**src/rtl/edf_fifo_sched.sv**
```systemverilog
// edf_fifo_sched: earliest-deadline-first read scheduler over NUM_Q FIFOs with a valid/ready egress offer.
// Define EDF_SCHED_RR_TIE_EN to break equal-deadline ties round-robin instead of lowest index.
module edf_fifo_sched #(
  parameter int NUM_Q = 4,
  parameter int DL_W  = 16,
  parameter int QID_W = 2
) (
  input  logic                    clk,
  input  logic                    rst_n,
  input  logic                    sch_en,
  input  logic [NUM_Q-1:0]        q_empty,
  input  logic [NUM_Q*DL_W-1:0]   q_head_dl,
  output logic [NUM_Q-1:0]        q_rd_en,
  output logic                    out_valid,
  input  logic                    out_ready,
  output logic [QID_W-1:0]        out_qid,
  output logic [DL_W-1:0]         out_dl,
  output logic                    busy
);
  typedef enum logic [1:0] {IDLE, OFFER, POP, SETTLE} state_t;
  state_t            r_state;
  logic [NUM_Q-1:0]  r_rd_en;
  logic              r_valid;
  logic              r_busy;
  logic [QID_W-1:0]  r_qid;
  logic [DL_W-1:0]   r_dl;
  logic              w_any;
  logic [QID_W-1:0]  w_qid;
  logic [DL_W-1:0]   w_dl;
  logic [DL_W-1:0]   w_cand;
  logic [DL_W-1:0]   w_diff;
  int                w_j;
`ifdef EDF_SCHED_RR_TIE_EN
  logic [QID_W-1:0]  r_ptr;
`endif
  // Strict wrap-aware compare: the first queue in search order keeps a tie.
  always_comb begin
    w_any  = 1'b0;
    w_qid  = '0;
    w_dl   = '0;
    w_cand = '0;
    w_diff = '0;
    w_j    = 0;
    for (int k = 0; k < NUM_Q; k++) begin
`ifdef EDF_SCHED_RR_TIE_EN
      w_j = (int'(r_ptr) + 1 + k) % NUM_Q;
`else
      w_j = k;
`endif
      w_cand = q_head_dl[w_j*DL_W +: DL_W];
      w_diff = w_cand - w_dl;
      if (!q_empty[w_j] && (!w_any || w_diff[DL_W-1])) begin
        w_any = 1'b1;
        w_qid = QID_W'(w_j);
        w_dl  = w_cand;
      end
    end
  end
  always_ff @(posedge clk or negedge rst_n) begin
    if (!rst_n) begin
      r_state <= IDLE;
      r_rd_en <= '0;
      r_valid <= 1'b0;
      r_busy  <= 1'b0;
      r_qid   <= '0;
      r_dl    <= '0;
`ifdef EDF_SCHED_RR_TIE_EN
      r_ptr   <= QID_W'(NUM_Q-1);
`endif
    end else begin
      case (r_state)
        IDLE, SETTLE: begin
          r_rd_en <= '0;
          if (sch_en && w_any) begin
            r_state <= OFFER;
            r_valid <= 1'b1;
            r_busy  <= 1'b1;
            r_qid   <= w_qid;
            r_dl    <= w_dl;
          end else begin
            r_state <= IDLE;
            r_busy  <= 1'b0;
          end
        end
        OFFER: if (out_ready) begin
          r_state <= POP;
          r_valid <= 1'b0;
          r_rd_en <= NUM_Q'(1) << r_qid;
        end
        POP: begin
          r_state <= SETTLE;
          r_rd_en <= '0;
`ifdef EDF_SCHED_RR_TIE_EN
          r_ptr   <= r_qid;
`endif
        end
        default: r_state <= IDLE;
      endcase
    end
  end
  assign q_rd_en   = r_rd_en;
  assign out_valid = r_valid;
  assign out_qid   = r_qid;
  assign out_dl    = r_dl;
  assign busy      = r_busy;
endmodule
```
**config.mk**
```make
export PLATFORM = asap7
export DESIGN_NAME = edf_fifo_sched
export DESIGN_NICKNAME = d
export VERILOG_FILES = /design/src/rtl/edf_fifo_sched.sv
export SDC_FILE = /design/constraint.sdc
export NUM_CORES = 1
export LEC_CHECK = 0
export ABC_AREA = 0
export BUFFER_PORTS_ARGS = -buffer_cell BUFx2_ASAP7_75t_R
export CORE_MARGIN = 1
export CORE_UTILIZATION = 50
export CORNER = BC
export CTS_CLUSTER_DIAMETER = 10
export DETAILED_ROUTE_END_ITERATION = 8
export GPL_TIMING_DRIVEN = 0
export PLACE_DENSITY_LB_ADDON = 0.15
export SLEW_MARGIN = 20
export SYNTH_ARGS = -nofsm -noshare
export SYNTH_HDL_FRONTEND = slang
export SYNTH_SLANG_ARGS = --single-unit
```
**constraint.sdc**
```tcl
# times in ps, capacitances in fF
create_clock -name clk -period 780 [get_ports clk]
set_input_delay 117 -clock clk [delete_from_list [all_inputs] [get_ports clk]]
set_output_delay 117 -clock clk [all_outputs]
set_load 5 [all_outputs]
```
**asap7_excerpts/config.mk**
```make
# From asap7/config.mk (excerpt)
# The design's config.mk overrides what is set with ?=.
export DONT_USE_CELLS          = *x1p*_ASAP7* *xp*_ASAP7*
export DONT_USE_CELLS          += SDF* ICG*
export PLACE_DENSITY ?= 0.60
export MIN_ROUTING_LAYER       ?= M2
export MIN_CLK_ROUTING_LAYER   ?= M4
export MAX_ROUTING_LAYER       ?= M7
```
**asap7_excerpts/tech.lef**
```lef
# From asap7/lef/asap7_tech_1x_201209.lef (excerpt)
LAYER M1
  TYPE ROUTING ;
  DIRECTION VERTICAL ;
  PITCH 0.036 ;
  WIDTH 0.018 ;
END M1
LAYER M2
  TYPE ROUTING ;
  DIRECTION HORIZONTAL ;
  WIDTH 0.018 ;
  PITCH 0.045 0.036 ;
END M2
LAYER M3
  TYPE ROUTING ;
  DIRECTION VERTICAL ;
  PITCH 0.036 ;
  WIDTH 0.018 ;
END M3
LAYER M4
  TYPE ROUTING ;
  DIRECTION HORIZONTAL ;
  PITCH 0.048 ;
  WIDTH 0.024 ;
END M4
LAYER M5
  TYPE ROUTING ;
  DIRECTION VERTICAL ;
  PITCH 0.048 ;
  WIDTH 0.024 ;
END M5
LAYER M6
  TYPE ROUTING ;
  DIRECTION HORIZONTAL ;
  PITCH 0.064 ;
  WIDTH 0.032 ;
END M6
LAYER M7
  TYPE ROUTING ;
  DIRECTION VERTICAL ;
  PITCH 0.064 ;
  WIDTH 0.032 ;
  TYPE ROUTING ;
  DIRECTION VERTICAL ;
END M7
# From asap7/lef/asap7sc7p5t_28_R_1x_220121a.lef (excerpt)
SITE asap7sc7p5t
  CLASS CORE ;
  SIZE 0.054 BY 0.270 ;
END asap7sc7p5t
```
**asap7_excerpts/setRC.tcl**
```tcl
# From asap7/setRC.tcl (excerpt)
# Resistance in kohm and capacitance in fF, per um of wire. Final timing uses extracted values instead.
set_layer_rc -layer M2 -resistance 4.62311E-02 -capacitance 1.84542E-01
set_layer_rc -layer M3 -resistance 3.63251E-02 -capacitance 1.53955E-01
set_layer_rc -layer M4 -resistance 2.03083E-02 -capacitance 1.89434E-01
set_layer_rc -layer M5 -resistance 1.93005E-02 -capacitance 1.71593E-01
set_layer_rc -layer M6 -resistance 1.18619E-02 -capacitance 1.76146E-01
set_layer_rc -layer M7 -resistance 1.25311E-02 -capacitance 1.47030E-01
set_wire_rc -signal -resistance 3.23151E-02 -capacitance 1.73323E-01
set_wire_rc -clock -resistance 5.13971E-02 -capacitance 1.44549E-01
```
**asap7_excerpts/cells.lib**
```liberty
/* Parts of the Liberty data used for synthesis and timing (excerpt, values as in the source). It
   holds, for a selection of cell families, the type with the most instances after synthesis. Some
   cells of the worst setup path after layout are included. Delay tables are given for some arcs of
   that path, cut to the rows and columns near its slews and loads. Where several tables fit an
   arc's edges, the slowest sets its delay; tables that set no delay on this path are left out. The
   other tables are samples, cut to their first index points. All files have the units and
   conditions of the first. Everything else is left out. */
/* asap7/lib/NLDM/asap7sc7p5t_AO_RVT_FF_nldm_211120.lib.gz */
library (asap7sc7p5t_AO_RVT_FF_nldm_211120) {
  delay_model : table_lookup;
  capacitive_load_unit (1,ff);
  leakage_power_unit : "1pW";
  time_unit : "1ps";
  voltage_unit : "1V";
  nom_temperature : 0;
  nom_voltage : 0.77;
  operating_conditions (PVT_0P77V_0C) {
    process : 1;
    temperature : 0;
    voltage : 0.77;
  }
  lu_table_template (delay_template_7x7_x1) {
    variable_1 : input_net_transition;
    variable_2 : total_output_net_capacitance;
  }
  cell (AO21x1_ASAP7_75t_R) {
    area : 0.08748;
    leakage_power () {
      value : 82.0151;
    }
    pin (Y) {
      direction : output;
      function : "(A1 * A2) + (B)";
    }
    pin (A1) {
      direction : input;
      capacitance : 0.620008;
    }
    pin (A2) {
      direction : input;
      capacitance : 0.634173;
    }
    pin (B) {
      direction : input;
      capacitance : 0.634463;
    }
  }
  cell (AO21x2_ASAP7_75t_R) {
    area : 0.10206;
    pin (Y) {
      direction : output;
      function : "(A1 * A2) + (B)";
      timing () {
        related_pin : "B";
        timing_sense : positive_unate;
        timing_type : combinational;
        when : "(!A1 * A2)";
        cell_rise (delay_template_7x7_x1) {
          index_1 ("5, 10, 20");
          index_2 ("1.44, 2.88, 5.76");
          values ( \
            "11.8225, 14.0856, 18.1421", \
            "13.3961, 15.6574, 19.7166", \
            "15.9764, 18.2653, 22.3374" \
          );
        }
      }
    }
    pin (A1) {
      direction : input;
      capacitance : 0.619635;
    }
    pin (A2) {
      direction : input;
      capacitance : 0.635558;
    }
    pin (B) {
      direction : input;
      capacitance : 0.635811;
    }
  }
}
/* asap7/lib/NLDM/asap7sc7p5t_INVBUF_RVT_FF_nldm_220122.lib.gz */
library (asap7sc7p5t_INVBUF_RVT_FF_nldm_211120) {
  lu_table_template (delay_template_7x7_x1) {
    variable_1 : input_net_transition;
    variable_2 : total_output_net_capacitance;
  }
  cell (BUFx6f_ASAP7_75t_R) {
    area : 0.1458;
    pin (Y) {
      direction : output;
      function : "A";
      timing () {
        related_pin : "A";
        timing_sense : positive_unate;
        timing_type : combinational;
        cell_rise (delay_template_7x7_x1) {
          index_1 ("40, 80");
          index_2 ("5.76, 11.52");
          values ( \
            "20.5212, 23.5191", \
            "25.1298, 28.2278" \
          );
        }
      }
    }
    pin (A) {
      direction : input;
      capacitance : 1.33316;
    }
  }
  cell (INVx1_ASAP7_75t_R) {
    area : 0.04374;
    leakage_power () {
      value : 32.6162;
    }
    pin (Y) {
      direction : output;
      function : "!A";
    }
    pin (A) {
      direction : input;
      capacitance : 0.683716;
    }
  }
}
/* asap7/lib/NLDM/asap7sc7p5t_OA_RVT_FF_nldm_211120.lib.gz */
library (asap7sc7p5t_OA_RVT_FF_nldm_211120) {
  lu_table_template (delay_template_7x7_x1) {
    variable_1 : input_net_transition;
    variable_2 : total_output_net_capacitance;
  }
  cell (OAI21x1_ASAP7_75t_R) {
    area : 0.11664;
    pin (Y) {
      direction : output;
      function : "(!A1 * !A2) + (!B)";
      timing () {
        related_pin : "A1";
        timing_sense : negative_unate;
        timing_type : combinational;
        cell_rise (delay_template_7x7_x1) {
          index_1 ("40, 80");
          index_2 ("2.88, 5.76, 11.52, 23.04");
          values ( \
            "23.2044, 31.831, 46.4458, 75.3441", \
            "30.5066, 41.588, 58.9753, 88.3953" \
          );
        }
      }
    }
    pin (A1) {
      direction : input;
      capacitance : 1.23921;
    }
    pin (A2) {
      direction : input;
      capacitance : 1.07892;
    }
    pin (B) {
      direction : input;
      capacitance : 1.37889;
    }
  }
}
/* asap7/lib/NLDM/asap7sc7p5t_SIMPLE_RVT_FF_nldm_211120.lib.gz */
library (asap7sc7p5t_SIMPLE_RVT_FF_nldm_250407) {
  lu_table_template (delay_template_7x7) {
    variable_1 : input_net_transition;
    variable_2 : total_output_net_capacitance;
  }
  power_lut_template (power_template_7x7) {
    variable_1 : input_transition_time;
    variable_2 : total_output_net_capacitance;
  }
  cell (AND2x2_ASAP7_75t_R) {
    area : 0.08748;
    cell_leakage_power : 91.3895;
    leakage_power () {
      value : 91.3895;
    }
    pin (Y) {
      direction : output;
      function : "(A * B)";
      internal_power () {
        related_pin : "B";
        rise_power (power_template_7x7) {
          index_1 ("5, 10, 20");
          index_2 ("1.44, 2.88, 5.76");
          values ( \
            "0.577474, 0.596758, 0.615319", \
            "0.568742, 0.585598, 0.606037", \
            "0.557753, 0.568179, 0.590072" \
          );
        }
      }
    }
    pin (A) {
      direction : input;
      capacitance : 0.565527;
    }
    pin (B) {
      direction : input;
      capacitance : 0.577011;
    }
  }
  cell (XNOR2x1_ASAP7_75t_R) {
    area : 0.17496;
    pin (Y) {
      direction : output;
      function : "(A * B) + (!A * !B)";
      timing () {
        related_pin : "B";
        timing_sense : positive_unate;
        timing_type : combinational;
        when : "A";
        cell_rise (delay_template_7x7) {
          index_1 ("5, 10");
          index_2 ("1.44, 2.88");
          values ( \
            "15.7682, 18.2231", \
            "16.6891, 19.1478" \
          );
        }
      }
    }
    pin (A) {
      direction : input;
      capacitance : 1.68122;
    }
    pin (B) {
      direction : input;
      capacitance : 1.69924;
    }
  }
}
```
=== The excerpt's cells in the synthesized netlist ===
{| class="wikitable"
|+ Cells by type
! library cell !! count !! area of all instances (um^2)
|-
| INVx1 || 89 || 3.893
|-
| AND2x2 || 45 || 3.937
|-
| AO21x1 || 42 || 3.674
|-
| OAI21x1 || 15 || 1.750
|-
| BUFx6f || 7 || 1.021
|-
| AO21x2 || 3 || 0.306
|-
| XNOR2x1 || 2 || 0.350
|-
| types not in the excerpt (37) || 411 || 53.698
|-
| total || 614 || 68.628
|}

=== Slew, load and delay along the final worst setup path ===
Extracted parasitics: loads include the wires, and delays are computed at the effective capacitance, not at the whole load.

* Path kind: input-to-reg
* Arrival at the input port: 117.0 ps

{| class="wikitable"
|+ Arcs
! library cell !! arc !! edges !! input wire delay (ps) !! input slew (ps) !! load capacitance (fF) !! arc delay (ps)
|-
| BUFx2 || A to Y || fall to fall || 0.0 || 0.1 || 4.87 || 16.4
|-
| BUFx6f || A to Y || fall to fall || 0.5 || 16.2 || 8.85 || 18.1
|-
| BUFx2 || A to Y || fall to fall || 0.7 || 11.9 || 8.17 || 24.1
|-
| OA22x2 || B2 to Y || fall to fall || 0.6 || 24.7 || 1.14 || 24.1
|-
| OR4x1 || B to Y || fall to fall || 0.2 || 8.1 || 1.72 || 28.0
|-
| AO21x2 || A2 to Y || fall to fall || 0.1 || 15.4 || 3.81 || 23.3
|-
| NAND2x1 || A to Y || fall to rise || 0.3 || 14.4 || 5.24 || 22.9
|-
| AO21x1 || A1 to Y || rise to rise || 0.3 || 37.4 || 0.72 || 16.4
|-
| BUFx3 || A to Y || rise to rise || 0.0 || 8.2 || 7.89 || 18.5
|-
| BUFx4f || A to Y || rise to rise || 0.9 || 20.1 || 11.09 || 22.2
|-
| AOI22x1 || B1 to Y || rise to fall || 0.8 || 20.9 || 4.23 || 17.2
|-
| OAI22x1 || B1 to Y || fall to rise || 0.7 || 27.6 || 1.31 || 15.2
|-
| AO211x2 || A1 to Y || rise to rise || 0.1 || 19.7 || 1.60 || 25.1
|-
| AOI211x1 || A1 to Y || rise to fall || 0.2 || 10.0 || 4.23 || 26.3
|-
| OAI21x1 || A1 to Y || fall to rise || 0.3 || 47.6 || 7.84 || 38.9
|-
| BUFx6f || A to Y || rise to rise || 0.8 || 57.5 || 9.07 || 23.8
|-
| AND3x1 || B to Y || rise to rise || 1.3 || 15.0 || 1.50 || 21.4
|-
| AO21x2 || B to Y || rise to rise || 0.2 || 14.1 || 1.72 || 14.9
|-
| XNOR2x1 || B to Y || rise to rise || 0.1 || 9.8 || 1.96 || 17.5
|-
| AO31x2 || A1 to Y || rise to rise || 0.2 || 19.2 || 0.74 || 17.8
|-
| AO221x1 || A2 to Y || rise to rise || 0.1 || 7.6 || 1.93 || 24.2
|-
| AOI221x1 || A1 to Y || rise to fall || 0.2 || 16.9 || 7.99 || 45.3
|-
| NAND2x2 || B to Y || fall to rise || 0.9 || 84.1 || 8.15 || 36.3
|-
| BUFx6f || A to Y || rise to rise || 0.7 || 45.3 || 11.05 || 22.8
|-
| AOI221x1 || B2 to Y || rise to fall || 3.0 || 18.8 || 0.78 || 12.7
|}

* Data arrival time: 703.4 ps
* Required time: 815.4 ps
* Path slack: 112.0 ps

==> flow_metrics.env <==
export IMPL_final_core_util_pct=58.1
export IMPL_cts_buffers=3
export IMPL_synth_area_leader_cell="DFFASRHQNx1"
export IMPL_yosys_warnings=1
export IMPL_n_antenna_cell=0
export IMPL_grt_max_degree=27
export IMPL_gp_congestion=0.546
export IMPL_cts_tree="built"
export IMPL_first_pass_iters=4
export IMPL_hold_buffers=0
export IMPL_overflow=0
export IMPL_cts_sinks=26
export IMPL_slew_headroom_pct=73.7
export IMPL_syn_area_um2=68.6
export IMPL_hold_class="flip-flop to flip-flop"
export IMPL_routed_wl_um=1730
export IMPL_ctsHtreeMaxLevel=1
export IMPL_run_status="complete, no violations"
export IMPL_worstSetupPathType="input pin to flip-flop"
export IMPL_post_cts_setup_buffers=0
export IMPL_die_h_um=13.7
export IMPL_grt_pass1_wl_um=2790
export IMPL_grt_usage_pct=11.0
export IMPL_ctsRootBufferMaster="BUFx4"
export IMPL_crit_fanout=10
export IMPL_worst_pin_slew_ps=84.1
export IMPL_fin_setup_tns_ps=0
export IMPL_cp_end_kind="flip-flop"
export IMPL_fin_crit_ps=668
export IMPL_cp_startpoint="q_empty[0]"
export IMPL_core_area_um2=135
export IMPL_fmax_mhz=1500
export IMPL_vias=6206
export IMPL_netlist_instances=614
export IMPL_fin_nets=800
export IMPL_portBuffers=84
export IMPL_setup_ws_ps=112
export IMPL_cts_resized=0
export IMPL_power_leakage_nw=44.2
export IMPL_synth_flop_cell="DFFASRHQNx1"
export IMPL_drt_iter0_drc=134
export IMPL_clk_latency_ps=40
export IMPL_syn_area_per_cell_um2=0.112
export IMPL_row_count=43
export IMPL_synth_distinct_cells=44
export IMPL_routedWlPerCell_um=2.13
export IMPL_final_cell_mix="BUFx2 (111), INVx1 (89), AND2x2 (45)"
export IMPL_ys_seq_area_share_pct=14.4
export IMPL_arrival_ps=703
export IMPL_final_common_cell="BUFx2"
export IMPL_min_period_over_period_pct=85.6
export IMPL_setup_viol=0
export IMPL_path_clk_slew_ps=19
export IMPL_area_growth_pct=14.7
export IMPL_yosys_top_cells_area="DFFASRHQNx1 (14%), AOI221x1 (6.2%), AND2x2 (5.7%)"
export IMPL_vias_per_cell=7.63
export IMPL_cap_violations=0
export IMPL_required_ps=815
export IMPL_ios=96
export IMPL_final_hold_violation_count=0
export IMPL_r2r_cells=8
export IMPL_grt_pass1_vias=5795
export IMPL_ys_async_sr_fraction_pct=100
export IMPL_post_place_ws_ps=75.4
export IMPL_rsz0062_at_grt="no"
export IMPL_r2r_start="r_state[0]"
export IMPL_die_width_um=13.7
export IMPL_rr_endpoint="out_dl[8]"
export IMPL_r2r_slack_ps=557
export IMPL_route_detailed_drc=0
export IMPL_initial_core_util_pct=50.7
export IMPL_p_per_area_nw_per_um2=5280
export IMPL_synth_top_area_share_pct=14.4
export IMPL_dp_hpwl_um=1480
export IMPL_die_area_um2=188
export IMPL_drive_above_1_share_pct=41.0
export IMPL_drv_slew=0
export IMPL_clk_path_buf_depth=2
export IMPL_ir_worst_vdd_mv=2.18
export IMPL_fin_worst_skew_ps=2.27
export IMPL_critical_path_endpoint="out_dl[6]"
export IMPL_start_kind="input pin"
export IMPL_ys_ff_latch=26
export IMPL_drtAntennaViolNets=0
==> critical path, cell delays in order <==
cell	delay, ps
BUFx2	16
BUFx6f	18
BUFx2	24
OA22x2	24
OR4x1	28
AO21x2	23
NAND2x1	23
AO21x1	16
BUFx3	19
BUFx4f	22
AOI22x1	17
OAI22x1	15
AO211x2	25
AOI211x1	26
OAI21x1	39
BUFx6f	24
AND3x1	21
AO21x2	15
XNOR2x1	17
AO31x2	18
AO221x1	24
AOI221x1	45
NAND2x2	36
BUFx6f	23
AOI221x1	13
==> state kept, by name (all words and copies together), names as in the netlist <==
signal	cells
out_dl	16
busy	1
out_valid	1
q_rd_en	4
out_qid	2
r_state	2
==> where the power goes <==
group	internal (mW)	leakage, nW	switching (mW)
registers	0.0828	3.10	0.0179
clock network	0.0100	0.277	0.0151
logic	0.125	40.9	0.165
total	0.217	44.2	0.198
==> stage by stage <==
stage	total power [mW]	cell area, um^2	cells	hold WS (ps)
floorplan	0.334	69.7	639	37.2
global placement	0.389	78.4	809	38.2
detailed placement	0.392	78.4	809	38.7
CTS	0.416	78.7	813	38.7
global route	0.431	78.7	813	39.5
finish	0.416	78.7	813	38.3
==> cell usage after synthesis, types with 3 or more instances <==
cell	number
OA21x2	36
NOR2x1	24
AOI221x1	21
AOI21x1	11
AND2x2	45
OAI21x1	15
OR4x1	10
AO32x1	7
AO211x2	6
AOI211x1	6
BUFx3	12
AND4x1	22
BUFx2	27
AO221x1	11
AND3x1	37
OR3x1	33
AO21x1	42
MAJx2	9
NAND2x1	19
DFFASRHQNx1	26
AO21x2	3
XOR2x2	3
OR2x2	9
XNOR2x2	6
OA22x2	6
AOI22x1	17
NAND3x1	5
INVx1	89
BUFx6f	7
OA211x2	30
==> layout make-up <==
cell class                      instances  area, um^2
Buffer                                 47        4.16
Clock buffer                            3       0.306
Clock inverter                          1      0.0729
Fill cell                             823        56.7
Inverter                               91        4.01
Multi-Input combinational cell        449        50.6
Sequential cell                        26        9.86
Tap cell                               86        2.51
Tie cell                               26        1.14
Timing Repair Buffer                   84        6.12
==> cell families after synthesis <==
family	count (synthesis)	share of synthesized area [%]
AOI/OAI and AO/OA	219	40.9
and+or+nand+nor	210	28.4
buffers and inverters	138	11.9
DFF	26	14.4
xor gates and xnor gates	11	2.61
adders and majority gates	9	1.72
other	1	0.0637
==> how the worst min path moves through the flow <==
stage,cells after the start,to,start
global placement,1,busy,busy
finish,1,busy,busy
detailed placement,1,busy,busy
floorplan,1,busy,busy
global route,1,busy,busy
CTS,1,busy,busy
==> routing by layer <==
metal  up-vias  wire length [um]  track usage, %
M1        2427                 -               -
M2        3347               636            24.6
M3         379               899            24.5
M4          53               144            1.29
M5           0                52            2.54
M6           0                 0               0
M7           -                 0               0
Power figures use the tool's default switching activity.
